$ cat src/rtl/muldiv_unit.sv
`default_nettype none
// ======================================================================
// muldiv_unit - iterative radix-2 multiply / restoring divide with HI/LO
// Rev 1.0
// ======================================================================
module muldiv_unit #(
  parameter int WIDTH = 32,
  parameter int CNT_W = $clog2(WIDTH) + 1
) (
  input  logic             clk_i,
  input  logic             rst_ni,
  input  logic             start_i,
  input  logic [2:0]       op_i,
  input  logic [WIDTH-1:0] a_i,
  input  logic [WIDTH-1:0] b_i,
  input  logic             abort_i,
  input  logic             hilo_read_i,
  output logic             busy_o,
  output logic             done_o,
  output logic             stall_o,
  output logic [WIDTH-1:0] hi_o,
  output logic [WIDTH-1:0] lo_o
);

  localparam logic [1:0] S_IDLE = 2'd0;
  localparam logic [1:0] S_CALC = 2'd1;
  localparam logic [1:0] S_FIX  = 2'd2;

  localparam logic [2:0] OP_MTHI = 3'b100;
  localparam logic [2:0] OP_MTLO = 3'b101;

  logic [1:0]         state_q, state_d;
  logic [CNT_W-1:0]   cnt_q, cnt_d;
  logic [2*WIDTH-1:0] acc_q, acc_d;
  logic [WIDTH-1:0]   opnd_q, opnd_d;
  logic [WIDTH-1:0]   araw_q, araw_d;
  logic [WIDTH-1:0]   hi_q, hi_d;
  logic [WIDTH-1:0]   lo_q, lo_d;
  logic               is_div_q, is_div_d;
  logic               neg_q, neg_d;
  logic               rem_neg_q, rem_neg_d;
  logic               dvz_q, dvz_d;
  logic               done_q, done_d;

  logic               w_start_ok;
  logic               w_sa, w_sb;
  logic [WIDTH-1:0]   w_mag_a, w_mag_b;
  logic [WIDTH:0]     w_mul_sum;
  logic [2*WIDTH-1:0] w_mul_acc;
  logic [WIDTH:0]     w_rem_sh, w_diff;
  logic [2*WIDTH-1:0] w_div_acc;
  logic [2*WIDTH-1:0] w_prod;
  logic [WIDTH-1:0]   w_quo, w_rem;

  assign w_start_ok = start_i & ~abort_i;
  assign w_sa       = ~op_i[0] & a_i[WIDTH-1];
  assign w_sb       = ~op_i[0] & b_i[WIDTH-1];
  assign w_mag_a    = w_sa ? -a_i : a_i;
  assign w_mag_b    = w_sb ? -b_i : b_i;

  // Multiply: low half holds the multiplier, shifted out LSB first.
  assign w_mul_sum = {1'b0, acc_q[2*WIDTH-1:WIDTH]} + {1'b0, (acc_q[0] ? opnd_q : '0)};
  assign w_mul_acc = {w_mul_sum, acc_q[WIDTH-1:1]};

  // Divide: {remainder, dividend/quotient}; a borrow in bit WIDTH means restore.
  assign w_rem_sh  = acc_q[2*WIDTH-1:WIDTH-1];
  assign w_diff    = w_rem_sh - {1'b0, opnd_q};
  assign w_div_acc = w_diff[WIDTH] ? {w_rem_sh[WIDTH-1:0], acc_q[WIDTH-2:0], 1'b0}
                                   : {w_diff[WIDTH-1:0],   acc_q[WIDTH-2:0], 1'b1};

  assign w_prod = neg_q     ? -acc_q                  : acc_q;
  assign w_quo  = neg_q     ? -acc_q[WIDTH-1:0]       : acc_q[WIDTH-1:0];
  assign w_rem  = rem_neg_q ? -acc_q[2*WIDTH-1:WIDTH] : acc_q[2*WIDTH-1:WIDTH];

  always_ff @(posedge clk_i or negedge rst_ni) begin
    if (!rst_ni) state_q <= S_IDLE;
    else         state_q <= state_d;
  end

  always_comb begin
    state_d = state_q;
    case (state_q)
      S_IDLE: if (w_start_ok && !op_i[2]) state_d = S_CALC;
      S_CALC: begin
        if (abort_i)                         state_d = S_IDLE;
        else if (cnt_q == CNT_W'(1))         state_d = S_FIX;
      end
      S_FIX:   state_d = S_IDLE;
      default: state_d = S_IDLE;
    endcase
  end

  always_comb begin
    busy_o  = (state_q != S_IDLE);
    stall_o = busy_o & (hilo_read_i | start_i);
    done_o  = done_q;
    hi_o    = hi_q;
    lo_o    = lo_q;
  end

  always_comb begin
    cnt_d     = cnt_q;
    acc_d     = acc_q;
    opnd_d    = opnd_q;
    araw_d    = araw_q;
    hi_d      = hi_q;
    lo_d      = lo_q;
    is_div_d  = is_div_q;
    neg_d     = neg_q;
    rem_neg_d = rem_neg_q;
    dvz_d     = dvz_q;
    done_d    = 1'b0;
    case (state_q)
      S_IDLE: begin
        if (w_start_ok && !op_i[2]) begin
          is_div_d  = op_i[1];
          neg_d     = w_sa ^ w_sb;
          rem_neg_d = w_sa;
          dvz_d     = op_i[1] & (b_i == '0);
          araw_d    = a_i;
          cnt_d     = CNT_W'(WIDTH);
          acc_d     = {{WIDTH{1'b0}}, (op_i[1] ? w_mag_a : w_mag_b)};
          opnd_d    = op_i[1] ? w_mag_b : w_mag_a;
        end else if (w_start_ok && op_i == OP_MTHI) begin
          hi_d = a_i;
        end else if (w_start_ok && op_i == OP_MTLO) begin
          lo_d = a_i;
        end
      end
      S_CALC: begin
        if (!abort_i) begin
          cnt_d = cnt_q - CNT_W'(1);
          acc_d = is_div_q ? w_div_acc : w_mul_acc;
        end
      end
      S_FIX: begin
        if (!abort_i) begin
          done_d = 1'b1;
          if (!is_div_q) begin
            hi_d = w_prod[2*WIDTH-1:WIDTH];
            lo_d = w_prod[WIDTH-1:0];
          end else if (dvz_q) begin
            hi_d = araw_q;
            lo_d = '1;
          end else begin
            hi_d = w_rem;
            lo_d = w_quo;
          end
        end
      end
      default: ;
    endcase
  end

  always_ff @(posedge clk_i or negedge rst_ni) begin
    if (!rst_ni) begin
      cnt_q     <= '0;
      acc_q     <= '0;
      opnd_q    <= '0;
      araw_q    <= '0;
      hi_q      <= '0;
      lo_q      <= '0;
      is_div_q  <= 1'b0;
      neg_q     <= 1'b0;
      rem_neg_q <= 1'b0;
      dvz_q     <= 1'b0;
      done_q    <= 1'b0;
    end else begin
      cnt_q     <= cnt_d;
      acc_q     <= acc_d;
      opnd_q    <= opnd_d;
      araw_q    <= araw_d;
      hi_q      <= hi_d;
      lo_q      <= lo_d;
      is_div_q  <= is_div_d;
      neg_q     <= neg_d;
      rem_neg_q <= rem_neg_d;
      dvz_q     <= dvz_d;
      done_q    <= done_d;
    end
  end

endmodule
`default_nettype wire

$ cat config.mk
export PLATFORM = asap7
export DESIGN_NAME = muldiv_unit
export DESIGN_NICKNAME = d
export VERILOG_FILES = /design/src/rtl/muldiv_unit.sv
export SDC_FILE = /design/constraint.sdc
export NUM_CORES = 1
export LEC_CHECK = 0
export ABC_CLOCK_PERIOD_IN_PS = 730
export BUFFER_PORTS_ARGS = -buffer_cell BUFx2_ASAP7_75t_R
export CAP_MARGIN = 10
export CORE_MARGIN = 1.5
export CORE_UTILIZATION = 45
export CORNER = TC
export CTS_CLUSTER_SIZE = 20
export DETAILED_ROUTE_END_ITERATION = 8
export PLACE_DENSITY_LB_ADDON = 0.15
export SKIP_CTS_REPAIR_TIMING = 1
export SLEW_MARGIN = 10
export SYNTH_ARGS = -nofsm -noshare
export SYNTH_HDL_FRONTEND = slang
export SYNTH_SLANG_ARGS = --single-unit
$ cat constraint.sdc
# times in ps, capacitances in fF
create_clock -name clk_i -period 730 [get_ports clk_i]
set_clock_uncertainty 20 [all_clocks]
set_input_delay 182.5 -clock clk_i [delete_from_list [all_inputs] [get_ports clk_i]]
set_output_delay 182.5 -clock clk_i [all_outputs]
set_load 2 [all_outputs]
==> impl_metrics.ini, run 1 <==
[outcome]
status = finished clean

[sta]
max_freq_mhz = 1700
setup-tns-final_ps = 0
hold_slack_ps = 39.8
maxSlewHeadroom_pct = 25.8
finalSetupViolations = 0
slew_violations = 0
period_share_pct = 80.8
worst_pin_slew_ps = 237
rsz0062_at_grt = no
setup_slack_ps = 140
finalHoldViolCount = 0
fin_crit_ps = 590

[drt]
vias = 27000
drt-pass1-iter-count = 7
vias_per_cell = 8.85
wl_m3_um = 5090
wl_per_cell_um = 3.32
wl_um = 10100
wl_m4_um = 1230
drt-m2-wl_um = 3610
drtIter0Drc = 645
ant_nets = 0
drc_errors = 0

[pwr]
ir_drop_mv = 3.20
powerDensity_nw_per_um2 = 7700
power_uw = 2650
leakagePower_uw = 0.265

[finish]
final_cell_area_um2 = 345
antenna_cells = 0
final_layout_size_suffix_gt1_share_pct = 40.2
syn_to_final_growth_pct = 6.84
layout.nets = 2874
fillCellCount = 3817

[worst_setup_path]
critPathKind = reg2reg
required_ps = 790
cp-start-kind = register
critPathCaptureType = register
crit_family = simple AND/OR/NAND/NOR gates
cp_num_buf_inv = 2
crit_path_max_fanout = 14
cp.arrival_ps = 649
slowest_delay_ps = 82
rrSetupSlack_ps = 140
cp_cell_sequence = INVx1 -> AND2x2 -> FAx1 -> MAJx2 -> MAJx2 -> AO21x1 -> AND3x1 -> OAI21x1 -> AND3x1 -> BUFx3 -> OA21x2 -> XNOR2x2 -> AO221x1
cp_slowest_cell = AND3x1

[place]
gp_congestion = 0.631
preCtsSetupSlack_ps = 72.0
place_area_um2 = 339
port_buffers = 138
place_hpwl_um = 7630

[synthesis]
syn_area_um2 = 323
seq_area_frac_synth_pct = 24.1
ys_async_sr_fraction_pct = 100
yosys_register_bits = 205
yosysWarnings = 1
yosysUniqueCellTypes = 43
dominantRegCellSynth = DFFASRHQNx1
syn_area_per_cell_um2 = 0.124
netlist_instances = 2592

[floorplanning]
rows = 98
die_h_um = 29.8
die_x_um = 29.8
ioPinCount = 139
start_util_pct = 45.6
dieArea_um2 = 886
core_area_um2 = 707

[clock_tree]
cts.sinks = 205
cts_tree = done
cts_buffers = 15
clock_latency_ps = 91
clock_path_buffers = 3
h-tree-depth = 1
cts_root_buf = BUFx8
path_clk_slew_ps = 16

[grt]
grt_pass1_wl_um = 14500
track_usage_pct = 13.1
grt_max_degree = 87
overflow = 0
grt_pass1_vias = 23000

[flow_run]
maxCapViolCount = 0

[min_path]
hp-class = reg2reg
synthesized netlist by cell type, types with 41 or more instances:
cell type	n	share of area [%]
OR3x1	104	2.8
AND3x1	95	2.6
OR2x2	48	1.3
BUFx2	207	4.7
AND2x2	163	4.4
XNOR2x2	254	13
AO21x1	317	8.6
NAND2x1	133	3.6
OAI21x1	41	1.5
NOR2x1	175	4.7
OA211x2	135	4.9
XOR2x2	44	2.2
INVx1	184	2.5
OA21x2	156	4.9
DFFASRHQNx1	205	24
worst paths after layout:
check | from | to | depth (start not counted)
min in group asynchronous | rst_ni | hi_o[25] | 1
min reg2reg | hi_o[28] | hi_o[28] | 1
max reg2reg | opnd_q[0] | acc_q[57] | 13
min | hi_o[28] | hi_o[28] | 1
max in group asynchronous | rst_ni | cnt_q[5] | 2
max | opnd_q[0] | acc_q[57] | 13
area by class of cell:
type	count	area (um^2)	area share, %
Tap cell	246	7.17	2.08
Tie cell	205	8.97	2.60
Timing Repair Buffer	196	15.7	4.55
Sequential cell	205	77.7	22.6
Multi-Input combinational cell	1992	221	64.2
Clock inverter	3	0.306	0.0889
Clock buffer	22	5.22	1.51
Inverter	185	8.14	2.36
power by group:
part / internal, uW / total [uW] / switching, uW / leakage [uW]
logic: 909 / 1780 / 871 / 0.222
clock network: 149 / 284 / 135 / 0.00830
registers: 440 / 587 / 147 / 0.0350
registers in the layout, indices dropped and copies added (netlist names):
register / count
araw_q: 32
opnd_q: 32
done_o: 1
neg_q: 1
is_div_q: 1
state_q: 2
rem_neg_q: 1
hi_o: 32
cnt_q: 6
lo_o: 32
dvz_q: 1
acc_q: 64
logic make-up after synthesis:
kind of cell    share of synthesized area (%)
compound gates                           30.2
simple gates                             22.2
buf+inv                                  7.25
xor+xnor                                 14.9
flops                                    24.1
other cells                            0.0136
fa+ha+maj                                1.31
placed cells by master (no fill, tap or decap), drive strengths merged, types with 17 or more instances in the layout:
| cell | count |
|---|---|
| AND2 | 163 |
| AND3 | 95 |
| AND4 | 34 |
| AND5 | 17 |
| AO21 | 317 |
| AO22 | 17 |
| AO221 | 38 |
| AO32 | 25 |
| AOI21 | 30 |
| BUF | 218 |
| DFFASRHQN | 205 |
| INV | 188 |
| MAJ | 29 |
| NAND2 | 133 |
| NOR2 | 175 |
| OA21 | 156 |
| OA211 | 135 |
| OA22 | 26 |
| OA31 | 17 |
| OAI21 | 41 |
| OR2 | 48 |
| OR3 | 104 |
| TIEHI | 205 |
| XNOR2 | 255 |
| XOR2 | 44 |
stage by stage:
stage / cells / util [%]
6_report: 3054 / 48.7
5_1_grt: 3054 / 48.7
4_1_cts: 3054 / 48.7
3_5_place_dp: 3029 / 47.9
3_3_place_gp: 3029 / 47.9
2_1_floorplan: 2796 / -
layer usage:
layer  track usage [%]  vias to the layer above  part of all wire (%)
M7                   0                        -                0.0099
M6                   0                        2                 0.039
M5                1.84                        6                   2.0
M4                3.67                      195                    12
M3                27.7                     2129                    50
M2                30.2                    15400                    36
M1                   -                     9283                     -
No activity file was read; power rests on OpenSTA's default activity.
==> run 2, diff against run 1 <==
ABC_CLOCK_PERIOD_IN_PS = 495   (was 730)
clock period = 495 ps   (was 730 ps; I/O delays follow)
==> run 2 against run 1 <==
  * First-iteration DRC count rose by 31%
  * Clock power rose by 52%
  * Utilization rose by 2.9 points
  * Critical path depth did not move
  * Critical path type unchanged
  * Critical endpoint unchanged
==> impl_metrics.ini, run 2 (synthesized netlist as in run 1, its figures left out) <==
[outcome]
status = finished clean

[clock_tree]
clock_latency_ps = 87
cts_tree = done
cts_root_buf = BUFx8
cts_buffers = 15
clock_path_buffers = 3
h-tree-depth = 1
path_clk_slew_ps = 15
cts.sinks = 205

[pwr]
p_comb_share_pct = 69.4
p_switching_uw = 1740
cell_internal_pwr_uw = 2360
power_frac_seq_pct = 20.0
power_frac_clock_pct = 10.5
swShare_pct = 42.4
powerDensity_nw_per_um2 = 11300
leakagePower_uw = 0.299
ir_drop_mv = 6.73
power_uw = 4110

[drt]
wl_per_cell_um = 3.19
drt-pass1-iter-count = 5
vias_per_cell = 8.48
drtIter0Drc = 847
vias = 27600
ant_nets = 0
wl_um = 10400
drc_errors = 0

[worst_setup_path]
critPathCaptureType = register
crit_path_max_fanout = 6
cp.arrival_ps = 550
critPathKind = reg2reg
required_ps = 552
cp-start-kind = register

[grt]
overflow = 0
grt_max_degree = 97
grt_pass1_vias = 23900
track_usage_pct = 13.4
grt_pass1_wl_um = 14800

[finish]
layout.nets = 3079
mostFrequentLayoutCells = AO21x1, XNOR2x2, BUFx3
final_common_cell = AO21x1
final_util_pct = 51.6
final_layout_size_suffix_gt1_share_pct = 44.6
fillCellCount = 3808
largest_reg_flops = 64
regMostFlops = acc_q
syn_to_final_growth_pct = 13.1
multi_input_area_um2 = 222
antenna_cells = 0
seq_area_um2 = 77.7

[floorplanning]
die_x_um = 29.8
dieArea_um2 = 886
rows = 98
ioPinCount = 139
die_h_um = 29.8
start_util_pct = 45.6
core_area_um2 = 707

[flow_run]
maxCapViolCount = 0

[sta]
slew_violations = 0
worst_pin_slew_ps = 244
max_freq_mhz = 2030
finalSetupViolations = 0
setup-tns-final_ps = 0
maxSlewHeadroom_pct = 23.8
fin_crit_ps = 493
period_share_pct = 99.5
finalHoldViolCount = 0
rsz0062_at_grt = yes

[place]
port_buffers = 138
gp_congestion = 0.644
place_hpwl_um = 8140

[min_path]
hp-class = in2async
run 2: power groups by stage:
| stage | registers, uW | logic (uW) | clock network (uW) |
|---|---|---|---|
| after CTS | 820 | 2810 | 434 |
| final | 823 | 2850 | 432 |
| after global placement | 827 | 2780 | 0 |
| after detailed placement | 829 | 2800 | 0 |
| after floorplan | 763 | 2310 | 0 |
| after global routing | 832 | 2940 | 449 |
run 2: worst paths after layout:
path                            slack (ps)         to  cells past startpoint     start
worst max-delay path                     2  acc_q[57]                     13  acc_q[0]
worst min-delay path                    30   hi_o[25]                      1    rst_ni
worst max register to register           2  acc_q[57]                     13  acc_q[0]
worst min register to register          38   hi_o[28]                      1  hi_o[28]
max in group asynchronous              261  acc_q[35]                      2    rst_ni
min in group clk_i                      38   hi_o[28]                      1  hi_o[28]
run 2: critical path, cell delays in order, from the launching register on:
cell,delay (ps)
DFFASRHQNx1,59
BUFx6f,25
BUFx12f,19
OR2x2,22
FAx1,26
OA211x2,43
OR3x1,33
OA211x2,37
OA221x2,42
OA211x2,42
OA211x2,37
OR3x1,29
AND3x1,16
AO221x1,30
run 2: per-layer routing:
| metal | up-vias | routed length [um] | GRT usage, % |
|---|---|---|---|
| M2 | 15500 | 3600 | 30.4 |
| M4 | 253 | 1300 | 3.92 |
| M7 | - | 0 | 0 |
| M6 | 0 | 9 | 0 |
| M3 | 2143 | 5210 | 28.5 |
| M5 | 12 | 283 | 2.29 |
| M1 | 9693 | - | - |
run 2: stage by stage:
step	hold slack (ps)	worst slack (ps)	instances	area (um^2)
after global routing	29.8	-8.36	3259	365
after floorplan	35.1	-37.1	2796	332
final	29.5	2.47	3259	365
after detailed placement	37.4	-29.4	3223	357
after CTS	34.9	-6.61	3248	363
after global placement	38.0	-27.9	3223	357
run 2: area by class of cell:
class | instances | share of cell area [%]
sequential | 205 | 21.3
tap | 246 | 1.97
multi-input combinational | 1992 | 60.8
clock inverter | 4 | 0.0959
clock buffer | 21 | 1.49
tie | 205 | 2.46
inverter | 185 | 2.23
timing repair buffer | 401 | 9.63
==> run 3, diff against run 2 <==
BUFFER_PORTS_ARGS = not set   (was -buffer_cell BUFx2_ASAP7_75t_R)
DONT_BUFFER_PORTS = 1   (was not set)
MAX_ROUTING_LAYER = M5   (was not set)
==> run 3 against run 2 <==
  * The flow now finishes with violations (setup timing)
  * Worst hold slack got worse by 14 ps
  * Final cell count fell by 5.1%
  * Non-clock buffer count fell by 167
  * Critical path depth fell by 3
  * Sequential power fell by 1%
  * Total power fell by 1.2%
==> impl_metrics.ini, run 3 (synthesized netlist as in run 1, its figures left out) <==
[outcome]
status = finished with violations
violations = setup timing

[drt]
ant_nets = 0
drtIter0Drc = 634
vias = 26700
wl_um = 10200
drc_errors = 0
vias_per_cell = 8.63
drt-pass1-iter-count = 6
wl_per_cell_um = 3.31

[finish]
largest_reg_flops = 64
fillCellCount = 3824
mostFrequentLayoutCells = AO21x1, XNOR2x2, DFFASRHQNx1, TIEHIx1, BUFx3
final_common_cell = AO21x1
antenna_cells = 0
layout.nets = 2913
final_util_pct = 50.0
final_cell_area_um2 = 354
final_layout_size_suffix_gt1_share_pct = 41.4
syn_to_final_growth_pct = 9.64
regMostFlops = acc_q

[sta]
fin_crit_ps = 496
setup-tns-final_ps = -1.14
maxSlewHeadroom_pct = 12.1
finalSetupViolations = 1
slew_violations = 0
worst_pin_slew_ps = 281
setup_slack_ps = -1.14
max_freq_mhz = 2020
finalHoldViolCount = 0
rsz0062_at_grt = yes
period_share_pct = 100

[worst_setup_path]
critPathCaptureType = register
r2r_end = acc_q[63]
required_ps = 551
endpoint = acc_q[63]
cp_cell_sequence = INVx1 -> AO22x1 -> AO32x1 -> AO21x1 -> OA211x2 -> AO21x1 -> AO221x1 -> XNOR2x2 -> OR5x1 -> AND3x1
rrSetupSlack_ps = -1
cp.arrival_ps = 552
cp-start-kind = register
cp_slowest_cell = DFFASRHQNx1
cp-startpoint = acc_q[34]
crit_cells = 10
critPathKind = reg2reg
rr_startpoint = acc_q[34]
crit_path_max_fanout = 7
cp_common_cell = AO21x1
cp_num_buf_inv = 1
r2r_cells = 10
slowest_delay_ps = 92
crit_family = compound AO/OA/AOI/OAI gates

[clock_tree]
cts_buffers = 16
cts.sinks = 205
clock_path_buffers = 3
path_clk_slew_ps = 16
cts_root_buf = BUFx8
h-tree-depth = 1
clock_latency_ps = 89
cts_tree = done

[min_path]
hp-class = in2async

[place]
port_buffers = 0
place_area_um2 = 344
preCtsSetupSlack_ps = -24.6
gp_congestion = 0.724
place_hpwl_um = 7930

[pwr]
powerDensity_nw_per_um2 = 11500
power_uw = 4060
p_comb_share_pct = 68.6
p_switching_uw = 1710
swShare_pct = 42.3
ir_drop_mv = 5.48
leakagePower_uw = 0.289
power_frac_seq_pct = 20.1
power_frac_clock_pct = 11.3
cell_internal_pwr_uw = 2340

[floorplanning]
core_area_um2 = 707
ioPinCount = 139
dieArea_um2 = 886
start_util_pct = 45.6
die_x_um = 29.8
rows = 98
die_h_um = 29.8

[grt]
grt_pass1_vias = 22700
grt_max_degree = 206
grt_pass1_wl_um = 14400
track_usage_pct = 17.1
overflow = 0

[flow_run]
maxCapViolCount = 0
-- run 3: cell count changes in the layout (fill, tap and decap cells not counted), sizes merged --
cell     change
BUF        -167
CKINVDC      +1
-- run 3: power by group through the flow --
stage | Combinational, uW | Sequential [uW] | Clock [uW]
finish | 2790 | 815 | 458
global route | 2870 | 824 | 474
CTS | 2730 | 813 | 459
detailed placement | 2720 | 822 | 0
global placement | 2710 | 821 | 0
floorplan | 2310 | 763 | 0
-- run 3: routing by layer --
layer | global-route usage [%] | wire, um
M7 | - | 0
M6 | - | 0
M5 | 2.55 | 344
M4 | 4.22 | 1290
M3 | 27.2 | 5010
M2 | 29.7 | 3590
-- run 3: worst reg2reg max path, stage by stage (launching register included) --
cell and delay (ps):
DFFASRHQNx1 92, INVx1 46, AO22x1 41, AO32x1 34
AO21x1 37, OA211x2 47, AO21x1 33, AO221x1 38
XNOR2x2 31, OR5x1 47, AND3x1 18
-- run 3: area by class of cell --
cell class / count / area (um^2) / share of cell area, %
Sequential cell: 205 / 77.7 / 22.0
Clock inverter: 5 / 0.714 / 0.202
Inverter: 185 / 8.16 / 2.31
Tie cell: 205 / 8.97 / 2.54
Tap cell: 246 / 7.17 / 2.03
Multi-Input combinational cell: 1992 / 222 / 62.8
Clock buffer: 21 / 5.77 / 1.63
Timing Repair Buffer: 234 / 23.1 / 6.54
-- run 3: how the worst min path moves through the flow --
| stage | startpoint | to | slack, ps | cells past startpoint |
|---|---|---|---|---|
| CTS | rst_ni | hi_o[28] | -11 | 0 |
| global route | rst_ni | hi_o[28] | 11 | 1 |
| finish | rst_ni | hi_o[25] | 15 | 1 |
| floorplan | hi_o[16] | hi_o[16] | 35 | 1 |
| detailed placement | hi_o[28] | hi_o[28] | 38 | 1 |
| global placement | hi_o[16] | hi_o[16] | 38 | 1 |
-- run 3: metrics by stage --
step / hold WS (ps) / cells
floorplan: 35.1 / 2796
global placement: 37.6 / 3052
global route: 11.4 / 3093
finish: 15.3 / 3093
CTS: -10.7 / 3078
detailed placement: 37.5 / 3052
